[config.mk]
export PLATFORM = ihp-sg13g2
export DESIGN_NAME = shift_right_seq
export DESIGN_NICKNAME = d
export VERILOG_FILES = /design/src/rtl/shift_right_seq.sv
export SDC_FILE = /design/constraint.sdc
export NUM_CORES = 1
export LEC_CHECK = 0
export BUFFER_PORTS_ARGS = -buffer_cell sg13g2_buf_1
export CELL_PAD_IN_SITES_DETAIL_PLACEMENT = 0
export CELL_PAD_IN_SITES_GLOBAL_PLACEMENT = 1
export CORE_AREA = 25 25 177 180
export CTS_BUF_LIST = sg13g2_buf_2 sg13g2_buf_4 sg13g2_buf_8
export DETAILED_ROUTE_END_ITERATION = 7
export DIE_AREA = 0 0 202 205
export GPL_TIMING_DRIVEN = 1
export PLACE_DENSITY = 0.77
export SLEW_MARGIN = 20
export SYNTH_ARGS = -nofsm -noshare
export SYNTH_HDL_FRONTEND = slang
export SYNTH_SLANG_ARGS = --single-unit
export TNS_END_PERCENT = 100
[constraint.sdc]
create_clock -name clk -period 4.9 [get_ports clk]
set_clock_uncertainty 0.05 [all_clocks]
set_input_delay 0.49 -clock clk [delete_from_list [all_inputs] [get_ports clk]]
set_output_delay 0.49 -clock clk [all_outputs]
set_load 0.05 [all_outputs]
[src/rtl/shift_right_seq.sv]
// Iterative right shifter (SRL/SRA): one log2 stage per clock, constant latency of
// clog2(data_length)+1 cycles from accept to the done pulse.
module shift_right_seq #(
    parameter int unsigned data_length = 32
) (
    input  logic                           clk,
    input  logic                           rst,
    input  logic                           start,
    input  logic                           arith,
    input  logic [$clog2(data_length)-1:0] shift,
    input  logic [data_length-1:0]         B,
    output logic                           ready,
    output logic                           done,
    output logic [data_length-1:0]         H
);

    localparam int unsigned DW = data_length;
    localparam int unsigned L  = $clog2(data_length);
    localparam int unsigned SW = L + 1;

    typedef enum logic [1:0] {
        IDLE  = 2'd0,
        SHIFT = 2'd1,
        DONE  = 2'd2
    } state_t;

    state_t          state_q, state_d;
    logic [DW-1:0]   work_q, work_d;
    logic [L-1:0]    amt_q, amt_d;
    logic            fill_q, fill_d;
    logic [L-1:0]    j_q, j_d;
    logic [DW-1:0]   h_q, h_d;
    logic            ready_q, ready_d;
    logic            done_q, done_d;

    logic [SW-1:0]   stride_c;
    logic [DW-1:0]   shifted_c;
    logic [DW-1:0]   fill_mask_c;
    logic [DW-1:0]   stage_c;

    // Single shared stage: shift by 2^j when amount bit j is set, filling from the top.
    always_comb begin
        stride_c    = SW'(1) << j_q;
        shifted_c   = work_q >> stride_c;
        fill_mask_c = ~({DW{1'b1}} >> stride_c);
        stage_c     = work_q;
        if (amt_q[j_q]) begin
            stage_c = fill_q ? (shifted_c | fill_mask_c) : shifted_c;
        end
    end

    always_comb begin
        state_d = state_q;
        work_d  = work_q;
        amt_d   = amt_q;
        fill_d  = fill_q;
        j_d     = j_q;
        h_d     = h_q;
        ready_d = 1'b0;
        done_d  = 1'b0;

        case (state_q)
            IDLE, DONE: begin
                if (start) begin
                    work_d  = B;
                    amt_d   = shift;
                    fill_d  = arith & B[DW-1];
                    j_d     = '0;
                    state_d = SHIFT;
                end else begin
                    state_d = IDLE;
                    ready_d = 1'b1;
                end
            end
            SHIFT: begin
                work_d = stage_c;
                if (j_q == L'(L - 1)) begin
                    h_d     = stage_c;
                    j_d     = '0;
                    state_d = DONE;
                    ready_d = 1'b1;
                    done_d  = 1'b1;
                end else begin
                    j_d = j_q + L'(1);
                end
            end
            default: begin
                state_d = IDLE;
                ready_d = 1'b1;
            end
        endcase
    end

    always_ff @(posedge clk or posedge rst) begin
        if (rst) begin
            state_q <= IDLE;
            work_q  <= '0;
            amt_q   <= '0;
            fill_q  <= 1'b0;
            j_q     <= '0;
            h_q     <= '0;
            ready_q <= 1'b1;
            done_q  <= 1'b0;
        end else begin
            state_q <= state_d;
            work_q  <= work_d;
            amt_q   <= amt_d;
            fill_q  <= fill_d;
            j_q     <= j_d;
            h_q     <= h_d;
            ready_q <= ready_d;
            done_q  <= done_d;
        end
    end

    assign ready = ready_q;
    assign done  = done_q;
    assign H     = h_q;

endmodule
Word-level counts from Yosys, hierarchy flattened. Cells that the tools add are included.

Register bits after elaboration: 79. Bits of input ports: 41. Output and inout bits: 34. Logic and storage cells: 43.

$add $sub $neg: 1. $lt $le $gt $ge: 1. Equality and inequality tests: 5. Shift operators: 3. Mux-type cells: 16. Bitwise logic cells: 3. Reduce and logical (&&, ||, !) cells: 6.

Operators with widths (number): $mux 32 (3); $pmux 32 s2 (1); $not 32->32 (1); $or 32x32->32 (1); $shr 32x6->32 (1); $shr 32x6->32 const A (1); $mux 5 (2); $pmux 5 s2 (1); $reduce_and 2->1 (3); $shl 1x5->6 const A (1); $add 5x1->5 const B (1); $eq 5x3->1 const B (1); $lt 5x4->1 const B (1); $mux 1 (5); $ne 2x2->1 const B (2); $pmux 2 s2 (1); $bmux 1 s3 (1); $eq 2x1->1 const B (1); $eq 2x2->1 const B (1); $logic_not 2->1 (1); $mux 2 (1); $pmux 1 s2 (1); $reduce_bool 2->1 (1); $reduce_or 2->1 (1); $and 1x1->1 (1).

Depth between registers and ports, before layout. Gate-level depths: netlist of run 1.

Depth in word-level cells: 7. Depth in mapped cells: 10. Mapped depth without buffers: 7.

Worst setup path after synthesis of run 1. OpenSTA, ideal clock, no wires.

Path kind: in2reg. Start: input port start. End: register amt_q[2]. Library setup time: 0.122 ns. Arrival time: 1.107 ns. Data required time: 4.728 ns. Slack: 3.622 ns. Stages on the path: 4. Path buffers: 2. Path through: nor2b_1 > buf_1 > buf_1 > mux2_1.

Longest elaborated chain between the ends: 1.

Ends and longest elaborated chain: from (decl) (line 8) `input logic start,`; $reduce_and 2->1 (no line); to (signal assigned) (line 107) `amt_q <= amt_d;`; to (decl) (line 29) `logic [L-1:0] amt_q, amt_d;`.

Every way passes these cells. A chain may end at the register's enable or synchronous reset.

Worst setup path in the final report of run 1.
Start: register j_q[2]. End: register work_q[22].

Longest elaborated chain between the ends: 7. Elaborated cells between the ends (all ways): 10. Classes of those cells: shift (3); mux (5); bitwise (2).

Ends and longest elaborated chain: from (decl) (line 31) `logic [L-1:0] j_q, j_d;`; from (signal assigned) (line 109) `j_q <= j_d;`; $shl 1x5->6 (line 43) `stride_c = SW'(1) << j_q;`; $shr 32x6->32 (line 45) `fill_mask_c = ~({DW{1'b1}} >> stride_c);`; $not 32->32 (line 45); $or 32x32->32 (line 48) `stage_c = fill_q ? (shifted_c | fill_mask_c) : shifted_c;`; $mux 32 (line 48); $mux 32 * (line 47) `if (amt_q[j_q]) begin`; $pmux 32 s2 * (line 62) `case (state_q)`; to (signal assigned) (line 106) `work_q <= work_d;`; to (decl) (line 28) `logic [DW-1:0] work_q, work_d;`.

Every way passes the cells marked *; elsewhere a longest branch is shown, timed or not. The select of a mux whose other input is x is not followed.

==> results of run 1 <==
==> state kept, by name, summed over array words and instances (netlist names) <==
signal and count:
fill_q 1, amt_q 5, H 32, done 1, ready 1, state_q 2, work_q 32, j_q 5
==> placed cells by master, fill, tap and decap left out, drive strengths merged <==
| cell | n |
|---|---|
| dfrbpq | 79 |
| o21ai | 96 |
| mux2 | 29 |
| nor2 | 31 |
| nand3 | 36 |
| nand2 | 71 |
| or4 | 1 |
| a22oi | 42 |
| nor4 | 8 |
| and2 | 8 |
| nor3 | 13 |
| and3 | 1 |
| a221oi | 16 |
| nor2b | 5 |
| nand3b | 4 |
| or3 | 4 |
| buf | 168 |
| or2 | 4 |
| inv | 30 |
| nand2b | 19 |
| mux4 | 9 |
| a21o | 8 |
| nand4 | 4 |
| a21oi | 39 |
==> stage by stage <==
step / instances / power (mW) / worst slack [ns] / util
floorplan: 630 / 3.13 / 2.78 / -
detailed placement: 707 / 3.61 / 2.88 / 0.431
global placement: 707 / 3.59 / 2.91 / 0.431
global route: 725 / 4.32 / 2.70 / 0.448
finish: 725 / 4.08 / 2.78 / 0.448
CTS: 725 / 4.06 / 2.84 / 0.448
==> per-layer routing <==
| metal | track usage | vias to the layer above | share of wire |
|---|---|---|---|
| Metal4 | 0.00839 | 13 | 0.088 |
| Metal5 | 0.000499 | - | 0.0043 |
| Metal3 | 0.138 | 303 | 0.46 |
| Metal1 | - | 2507 | - |
| Metal2 | 0.195 | 2454 | 0.45 |
==> how the worst max path moves through the flow <==
stage / start / to / slack [ns] / cells after the start
finish: j_q[2]$_DFFE_PP0P_ / work_q[22]$_DFFE_PP0P_ / 2.78 / 9
global placement: j_q[2]$_DFFE_PP0P_ / work_q[22]$_DFFE_PP0P_ / 2.91 / 9
global route: j_q[2]$_DFFE_PP0P_ / work_q[22]$_DFFE_PP0P_ / 2.70 / 9
CTS: j_q[2]$_DFFE_PP0P_ / work_q[27]$_DFFE_PP0P_ / 2.84 / 9
detailed placement: j_q[2]$_DFFE_PP0P_ / work_q[27]$_DFFE_PP0P_ / 2.88 / 9
floorplan: rst / H[0]$_DFFE_PP0P_ / 2.78 / 1
==> worst max-delay path: stages (launching register included) <==
cell and delay (ns):
dfrbpq_1 0.23, buf_1 0.15, buf_1 0.15, mux2_1 0.18
a22oi_1 0.21, a21oi_2 0.20, nor2_1 0.34, buf_1 0.26
a22oi_1 0.10, o21ai_1 0.08
==> power by group through the flow <==
stage               Clock, mW  Sequential [mW]  Combinational [mW]
detailed placement          0             1.56                2.06
floorplan                   0             1.61                1.52
global route            0.466             1.58                2.27
CTS                     0.447             1.55                2.07
finish                  0.439             1.55                2.09
global placement            0             1.55                2.04
==> layout make-up <==
class / instances / area share
Multi-Input combinational cell: 448 / 0.460
Inverter: 29 / 0.0158
Clock inverter: 1 / 0.000531
Clock buffer: 17 / 0.0391
Sequential cell: 79 / 0.378
Timing Repair Buffer: 151 / 0.107
==> kinds of logic after synthesis <==
kind of cell	after synthesis	synth area share
buf+inv	103	0.100
flops	79	0.406
mux	38	0.0911
compound gates	201	0.212
simple gates	209	0.191
==> key figures, run 1 <==
Logic synthesis
  • Yosys top cell area share: 0.406
  • Syn nets: about 670
  • Sequential-to-total area share from yosys stat: 0.406
  • FF+latch count, synth: between 70 and 80
  • Library cells used by synthesis: 33
  • Synthesis warning total: 1
  • Area leader, netlist: dfrbpq_1
  • Top post-synthesis cells by area: dfrbpq_1 (41%), o21ai_1 (9.1%), mux2_1 (5.5%)
  • Top_reg_cell synth: dfrbpq_1
  • Syn avg cell area: 15.1 sq um
  • Most frequent cells after synthesis: o21ai_1 (96), dfrbpq_1 (79), nand2_1 (67), a22oi_1 (42), a21oi_1 (37)
  • Mapped Area: about 9500 sq um
  • Count leader, synth: o21ai_1
  • Post-Synthesis Cells: 630

Clocking
  • H-tree levels: 4
  • CTS Buf Count: 17
  • CTS Buffer Depth: 2
  • CTS tree: done
  • Clock Sinks: ~80
  • Clock root cell: buf_8
  • # resized after CTS: 0
  • Setup Fix Bufs, Post-CTS: 0
  • Hold Buf Count CTS: 0
  • Worst-Skew Late Latency: between 0.2 and 0.25 ns
  • Clock transition at the registers of the reported paths: about 0.04 ns

Critical path
  • Reg-to-reg slack, setup: 2.78 ns
  • CP Class: reg -> reg
  • Worst Setup End Kind: flop
  • Worst Path Max Fanout: 8
  • Worst R2R End: work_q[22]$_DFFE_PP0P_
  • Crit path DAT: 2.15 ns
  • Reg2reg start: j_q[2]$_DFFE_PP0P_
  • Critical Path RT: 4.92 ns
  • R2R cell count: 9
  • Crit start category: flop

Global routing
  • Vias in the first global route: around 5200
  • Initial antenna violation count: 0
  • First-pass GRT wire length: about 40 mm
  • Largest net degree at the start of global routing: 17
  • Total congestion overflow: 0
  • Total GRT Usage: 0.0838

Placement
  • GP Congestion: roughly 0.55
  • PortBufs: 74
  • Final HPWL DP: ~21 mm
  • Cell Area, Placed: ~10000 sq um

Power and ir drop
  • Clock power frac: 0.107
  • Lkg Pwr: about 830 nW
  • Reg power frac: 0.380
  • Psw: approximately 1.8 mW
  • Switching share of power: 0.432
  • VDD IR max: roughly 5.1 mV
  • Pwr dens: between 300 and 400 nW/um^2
  • Int Power: ~2.3 mW
  • Comb pwr share: 0.513

STA
  • Max Clock Freq: roughly 470 MHz
  • Slew margin rel.: 0.758
  • Final setup violation count: 0
  • Max-fanout violation count: 1
  • Period utilization: 0.433
  • Final hold violation count: 0
  • Final Slew Violations: 0
  • Final setup TNS: 0 ns
  • RSZ-0062 raised after global routing: false
  • Fin crit period: ~2.1 ns
  • WHS: between 0.2 and 0.25 ns
  • Slew of the pin with the lowest slew margin: between 0.6 and 0.7 ns

Worst hold path
  • Min-delay src: H[19]$_DFFE_PP0P_
  • Cell depth of the worst min-delay path: 2
  • Worst Hold Endpoint: H[19]$_DFFE_PP0P_
  • Hold crit path type: reg -> reg

Drt
  • Via count: 5277
  • WL final: between 20 and 30 mm
  • Drt wl/cell: 35.9 um
  • Wl on Metal2: 11.6 mm
  • Number of remaining DRC errors: 0
  • DR iter-0 viols: 350
  • WL Metal3: roughly 12 mm
  • TritonRoute pass-1 iters: 5
  • Antenna viol nets, final: 0
  • Vias/cell: slightly above 7
  • WL Metal4: approximately 2.3 mm

Layout
  • Final nets: around 770
  • # diodes: 0
  • Layout cell share with drive strength beyond 1: 0.0428
  • Finished Cell Area: 10300 sq um
  • Multi-input logic area: around 4700 sq um
  • Reg area: between 3000 and 4000 sq um
  • Fillers: approximately 1500
  • Synth-to-Final Area Change: 7.44%

Floorplanning
  • Number of top-level pins: 75
  • N_taps: 0
  • Die width: 202 um
  • Core ar.: about 23000 sq um
  • Starting density of the core: 0.417
  • Die Height: approximately 200 um
  • Die area: ~41000 sq um
  • Site row count: 40

Outcome
  • Run status: finished with violations
  • Failing checks: max-fanout violations

Flow run
  • Max cap viols: 0
No activity file was read; power rests on OpenSTA's default activity.
==> inputs of run 2 (changes only) <==
- PLACE_DENSITY: 0.77 -> 0.8
- clock period: 4.9 -> 1.8 ns (I/O delays scaled with it)
==> run 2 against run 1 <==
  * The flow still finishes with violations (max-fanout violations)
  * Via count rose by 1.3%
  * Critical path depth down 1
  * Core utilization increased by 1.0 points
  * Design area rose by 2.2%
  * Critical path type unchanged
==> key figures, run 2 (synthesis gave the netlist of run 1 again) <==
STA
  • RSZ-0062 raised after global routing: false
  • Slew margin rel.: 0.865
  • Max Clock Freq: approximately 590 MHz
  • Period utilization: 0.940
  • Max-fanout violation count: 1
  • Final setup TNS: 0 ns
  • Fin crit period: approximately 1.7 ns
  • Final setup violation count: 0
  • Slew of the pin with the lowest slew margin: ~0.34 ns
  • Final Slew Violations: 0
  • WHS: 0.0612 ns
  • Final hold violation count: 0

Placement
  • Cell Area, Placed: between 10000 and 15000 sq um
  • PortBufs: 74
  • GP Congestion: approximately 0.54
  • Final HPWL DP: a little over 20 mm

Global routing
  • Metal2 Use GR: 0.196
  • Initial antenna violation count: 0
  • Total GRT Usage: 0.0823
  • Largest net degree at the start of global routing: 17
  • Metal4 Use GR: 0.00754
  • First-pass GRT wire length: 38.5 mm
  • Most used routing layer: Metal2
  • Total congestion overflow: 0
  • Vias in the first global route: approximately 5300
  • Metal3 GRT Util: 0.132

Drt
  • WL Metal3: roughly 12 mm
  • Vias/cell: ~7.1
  • TritonRoute pass-1 iters: 5
  • WL Metal4: about 1.9 mm
  • Antenna viol nets, final: 0
  • WL final: roughly 25 mm
  • Wl on Metal2: around 12 mm
  • Via count: between 5000 and 6000
  • Number of remaining DRC errors: 0
  • DR iter-0 viols: 354
  • Drt wl/cell: between 30 and 40 um

Clocking
  • Worst-Skew Late Latency: 0.24 ns
  • H-tree levels: 4
  • Hold Buf Count CTS: 0
  • CTS Buffer Depth: 2
  • Setup Fix Bufs, Post-CTS: 0
  • Clock Sinks: between 70 and 80
  • # resized after CTS: 0
  • CTS Buf Count: 17
  • Clock transition at the registers of the reported paths: approximately 0.030 ns
  • CTS tree: done
  • Clock root cell: buf_8

Power and ir drop
  • Lkg Pwr: 816 nW
  • Clock power frac: 0.102
  • Psw: about 4.7 mW
  • Pwr dens: about 1100 nW/um^2
  • Comb pwr share: 0.518
  • Int Power: ~6.4 mW
  • VDD IR max: roughly 16 mV
  • Reg power frac: 0.379
  • Switching share of power: 0.424

Layout
  • # diodes: 0
  • Layout cell share with drive strength beyond 1: 0.0586
  • Finished Cell Area: ~10000 sq um
  • Final core area utilization: 0.458
  • Most common library cell in the layout ignoring fill and taps: buf_1
  • Synth-to-Final Area Change: 9.83%
  • Final nets: 793
  • Commonest non-fill, non-tap cells in the layout: buf_1 (165), o21ai_1 (96), dfrbpq_1 (79)

Critical path
  • Worst Setup End Kind: flop
  • Critical path, cell by cell: buf_2 > buf_1 > nand2b_1 > a21oi_2 > nor2_1 > nor4_1 > a21oi_1 > o21ai_1
  • Critical Path RT: 1.85 ns
  • Crit start category: flop
  • Slowest cell on the critical path: nor4_1
  • Crit path DAT: between 1.5 and 2 ns
  • CP Class: reg -> reg
  • Worst Path Max Fanout: 8
  • CP max stage delay: 0.29 ns

Floorplanning
  • Starting density of the core: 0.417
  • Die Height: between 200 and 250 um
  • Core ar.: around 23000 sq um
  • N_taps: 0
  • Site row count: 40
  • Die width: just over 200 um
  • Die area: slightly above 40000 sq um
  • Number of top-level pins: 75

Outcome
  • Run status: finished with violations
  • Failing checks: max-fanout violations

Flow run
  • Max cap viols: 0

Worst hold path
  • Hold crit path type: in -> reg
[run 2: cell count changes in the layout (fill, tap and decap cells not counted), sizes merged]
| cell | previous run | this run |
|---|---|---|
| buf | 168 | 194 |
[run 2: path summary, 6_finish.rpt]
path | from | endpoint | slack, ns | depth (start not counted)
min in group asynchronous | rst | j_q[0]$_DFFE_PP0P_ | 0.31 | 3
max | j_q[2]$_DFFE_PP0P_ | H[7]$_DFFE_PP0P_ | 0.11 | 8
max reg2reg | j_q[2]$_DFFE_PP0P_ | H[7]$_DFFE_PP0P_ | 0.11 | 8
max in group asynchronous | rst | H[23]$_DFFE_PP0P_ | 1.10 | 4
min | B[1] | work_q[1]$_DFFE_PP0P_ | 0.06 | 3
min reg2reg | H[17]$_DFFE_PP0P_ | H[17]$_DFFE_PP0P_ | 0.23 | 2
[run 2: cell type report]
cell class                 instances  area [sq um]
fill                            1441         12400
multi-input combinational        448          4720
sequential                        79          3870
timing repair buffer             177          1320
clock buffer                      17           401
inverter                          29           163
clock inverter                     1          5.44
[run 2: per-layer routing]
| metal | vias to the layer above | share of wire |
|---|---|---|
| Metal1 | 2562 | - |
| Metal4 | 20 | 0.076 |
| Metal2 | 2515 | 0.46 |
| Metal3 | 248 | 0.46 |
| Metal5 | - | 0.0066 |
[run 2: power by group through the flow]
stage	Clock (mW)	Sequential, mW	Combinational, mW
4_1_cts	1.17	4.23	5.72
5_1_grt	1.23	4.32	6.29
3_3_place_gp	0	4.23	5.63
2_1_floorplan	0	4.39	4.12
3_5_place_dp	0	4.25	5.71
6_report	1.14	4.25	5.80
[run 2: worst max-delay path: cells and delay by family, from the launching register on]
kind / cells / cell delay (ns)
flops: 1 / 0.26
simple gates: 3 / 0.55
buf+inv: 2 / 0.25
compound gates: 3 / 0.45
[run 2: through the flow]
stage               worst slack, ns  cells  total power [mW]
detailed placement            0.176    733              9.96
finish                        0.108    751              11.2
CTS                           0.172    751              11.1
global placement              0.206    732              9.86
global route                 0.0643    751              11.8
floorplan                     0.540    630              8.51
==> inputs of run 3 (changes only) <==
- BUFFER_PORTS_ARGS: -buffer_cell sg13g2_buf_1 -> -buffer_cell sg13g2_buf_4
- MAX_ROUTING_LAYER: default -> Metal4
==> run 3 against run 2 <==
  * The flow still finishes with violations (max-fanout violations)
  * Sequential power about the same
  * Design area increased by 5.3%
  * Die area unchanged
  * Flip-flop and latch count unchanged
  * Non-clock buffer count increased by 2
  * Critical path depth decreased by 1
  * Via count increased by 0.69%
  * Count of clock-buffer cells in the layout unchanged
  * Critical path type unchanged
  * Critical endpoint is now work_q[16]$_DFFE_PP0P_
==> key figures, run 3 (synthesis gave the netlist of run 1 again) <==
Global routing
  • Initial antenna violation count: 0
  • First-pass GRT wire length: roughly 39 mm
  • Total congestion overflow: 0
  • Total GRT Usage: 0.115
  • Vias in the first global route: between 5000 and 6000
  • Largest net degree at the start of global routing: 17

Drt
  • WL Metal3: ~12 mm
  • Via count: between 5000 and 6000
  • Antenna viol nets, final: 0
  • Drt wl/cell: ~34 um
  • WL final: 25.9 mm
  • DR iter-0 viols: 510
  • Number of remaining DRC errors: 0
  • Wl on Metal2: about 12 mm
  • WL Metal4: ~2.1 mm
  • Vias/cell: slightly above 7
  • TritonRoute pass-1 iters: 4

Power and ir drop
  • Lkg Pwr: between 800 and 900 nW
  • Comb pwr share: 0.531
  • Total power: roughly 12 mW
  • Switching share of power: 0.419
  • Reg power frac: 0.370
  • Clock power frac: 0.099
  • Psw: about 4.8 mW
  • Int Power: between 6 and 7 mW
  • VDD IR max: about 15 mV
  • Pwr dens: approximately 1000 nW/um^2

Floorplanning
  • Core ar.: 22900 sq um
  • Die width: approximately 200 um
  • Number of top-level pins: 75
  • Starting density of the core: 0.417
  • N_taps: 0
  • Die area: roughly 41000 sq um
  • Site row count: 40
  • Die Height: roughly 200 um

Critical path
  • Worst Path Max Fanout: 8
  • Crit path DAT: about 1.7 ns
  • CP Class: reg -> reg
  • Crit start category: flop
  • Worst Setup End Kind: flop
  • Critical Path RT: about 1.9 ns

Layout
  • Final nets: just under 800
  • Commonest non-fill, non-tap cells in the layout: o21ai_1 (96), buf_1 (92), dfrbpq_1 (79)
  • # diodes: 0
  • Most common library cell in the layout ignoring fill and taps: o21ai_1
  • Layout cell share with drive strength beyond 1: 0.159
  • Synth-to-Final Area Change: 15.6%

STA
  • Slew of the pin with the lowest slew margin: approximately 0.36 ns
  • Final setup TNS: 0 ns
  • Final hold violation count: 0
  • Final Slew Violations: 0
  • Final setup violation count: 0
  • Max Clock Freq: approximately 600 MHz
  • RSZ-0062 raised after global routing: false
  • Slew margin rel.: 0.856
  • Fin crit period: between 1.5 and 2 ns
  • Period utilization: 0.936
  • Max-fanout violation count: 1

Flow run
  • Max cap viols: 0

Clocking
  • CTS tree: done
  • CTS Buffer Depth: 2
  • H-tree levels: 4
  • CTS Buf Count: 17
  • Worst-Skew Late Latency: about 0.24 ns
  • Clock Sinks: 79
  • Clock transition at the registers of the reported paths: ~0.03 ns
  • Clock root cell: buf_8

Placement
  • GP Congestion: around 0.71
  • PortBufs: 74
  • Final HPWL DP: 20.7 mm

Worst hold path
  • Hold crit path type: in -> reg

Outcome
  • Failing checks: max-fanout violations
  • Run status: finished with violations
run 3: changes by cell type in the layout (fill, tap and decap cells not counted):
cell,before,now
nor4_1,7,6
nor4_2,1,2
buf_1,165,92
buf_2,9,12
buf_4,3,75
run 3: routing by layer:
layer	vias to the layer above	track usage	share of wire
Metal5	-	-	0
Metal4	0	0.000743	0.081
Metal3	308	0.136	0.46
Metal2	2514	0.203	0.46
Metal1	2560	-	-
run 3: timing repair:
action,4_1_cts,5_1_grt
hold buffers,0,0
hold endpoints to repair,0,0
gates resized for setup,0,1
endpoints found under the setup margin,0,1
setup buffers,0,7
run 3: final timing paths:
path                                     from  cells after the start  slack, ns                endpoint
setup reg to reg           j_q[2]$_DFFE_PP0P_                      7       0.12  work_q[16]$_DFFE_PP0P_
hold / removal                           B[4]                      3       0.07   work_q[4]$_DFFE_PP0P_
hold reg to reg              H[2]$_DFFE_PP0P_                      2       0.23        H[2]$_DFFE_PP0P_
min in group asynchronous                 rst                      2       0.15        H[6]$_DFFE_PP0P_
max in group asynchronous                 rst                      4       1.01  work_q[14]$_DFFE_PP0P_
setup / recovery           j_q[2]$_DFFE_PP0P_                      7       0.12  work_q[16]$_DFFE_PP0P_
run 3: per-stage QoR:
| stage | util | worst slack (ns) | hold WS [ns] | area (sq um) | std cells |
|---|---|---|---|---|---|
| CTS | 0.480 | 0.111 | 0.0505 | 11000 | 746 |
| global route | 0.483 | 0.0167 | 0.0383 | 11000 | 753 |
| finish | 0.483 | 0.115 | 0.0716 | 11000 | 753 |
| global placement | 0.462 | 0.180 | 0.224 | 10600 | 728 |
| floorplan | - | 0.540 | 0.229 | 9540 | 630 |
| detailed placement | 0.462 | 0.127 | 0.229 | 10600 | 728 |
run 3: layout make-up:
cell class,instances,area [sq um]
clock buffers,17,401
clock inverters,1,5.44
fillers,1354,11800
inverters,29,163
multi-input cells,448,4730
flip-flops and latches,79,3870
repair buffers,179,1870
run 3: worst max-delay path: stages, from the launching register on:
cell and delay (ns):
dfrbpq_1 0.19, buf_1 0.16, buf_1 0.14, nand3b_1 0.24, a21oi_1 0.27, nand2_1 0.25
nand2_2 0.14, nand4_1 0.10
run 3: power groups by stage:
stage	logic [mW]	clock network (mW)	registers (mW)
floorplan	4.12	0	4.39
global placement	5.89	0	4.25
detailed placement	5.93	0	4.27
CTS	5.95	1.16	4.26
global route	6.60	1.22	4.34
finish	6.11	1.14	4.26
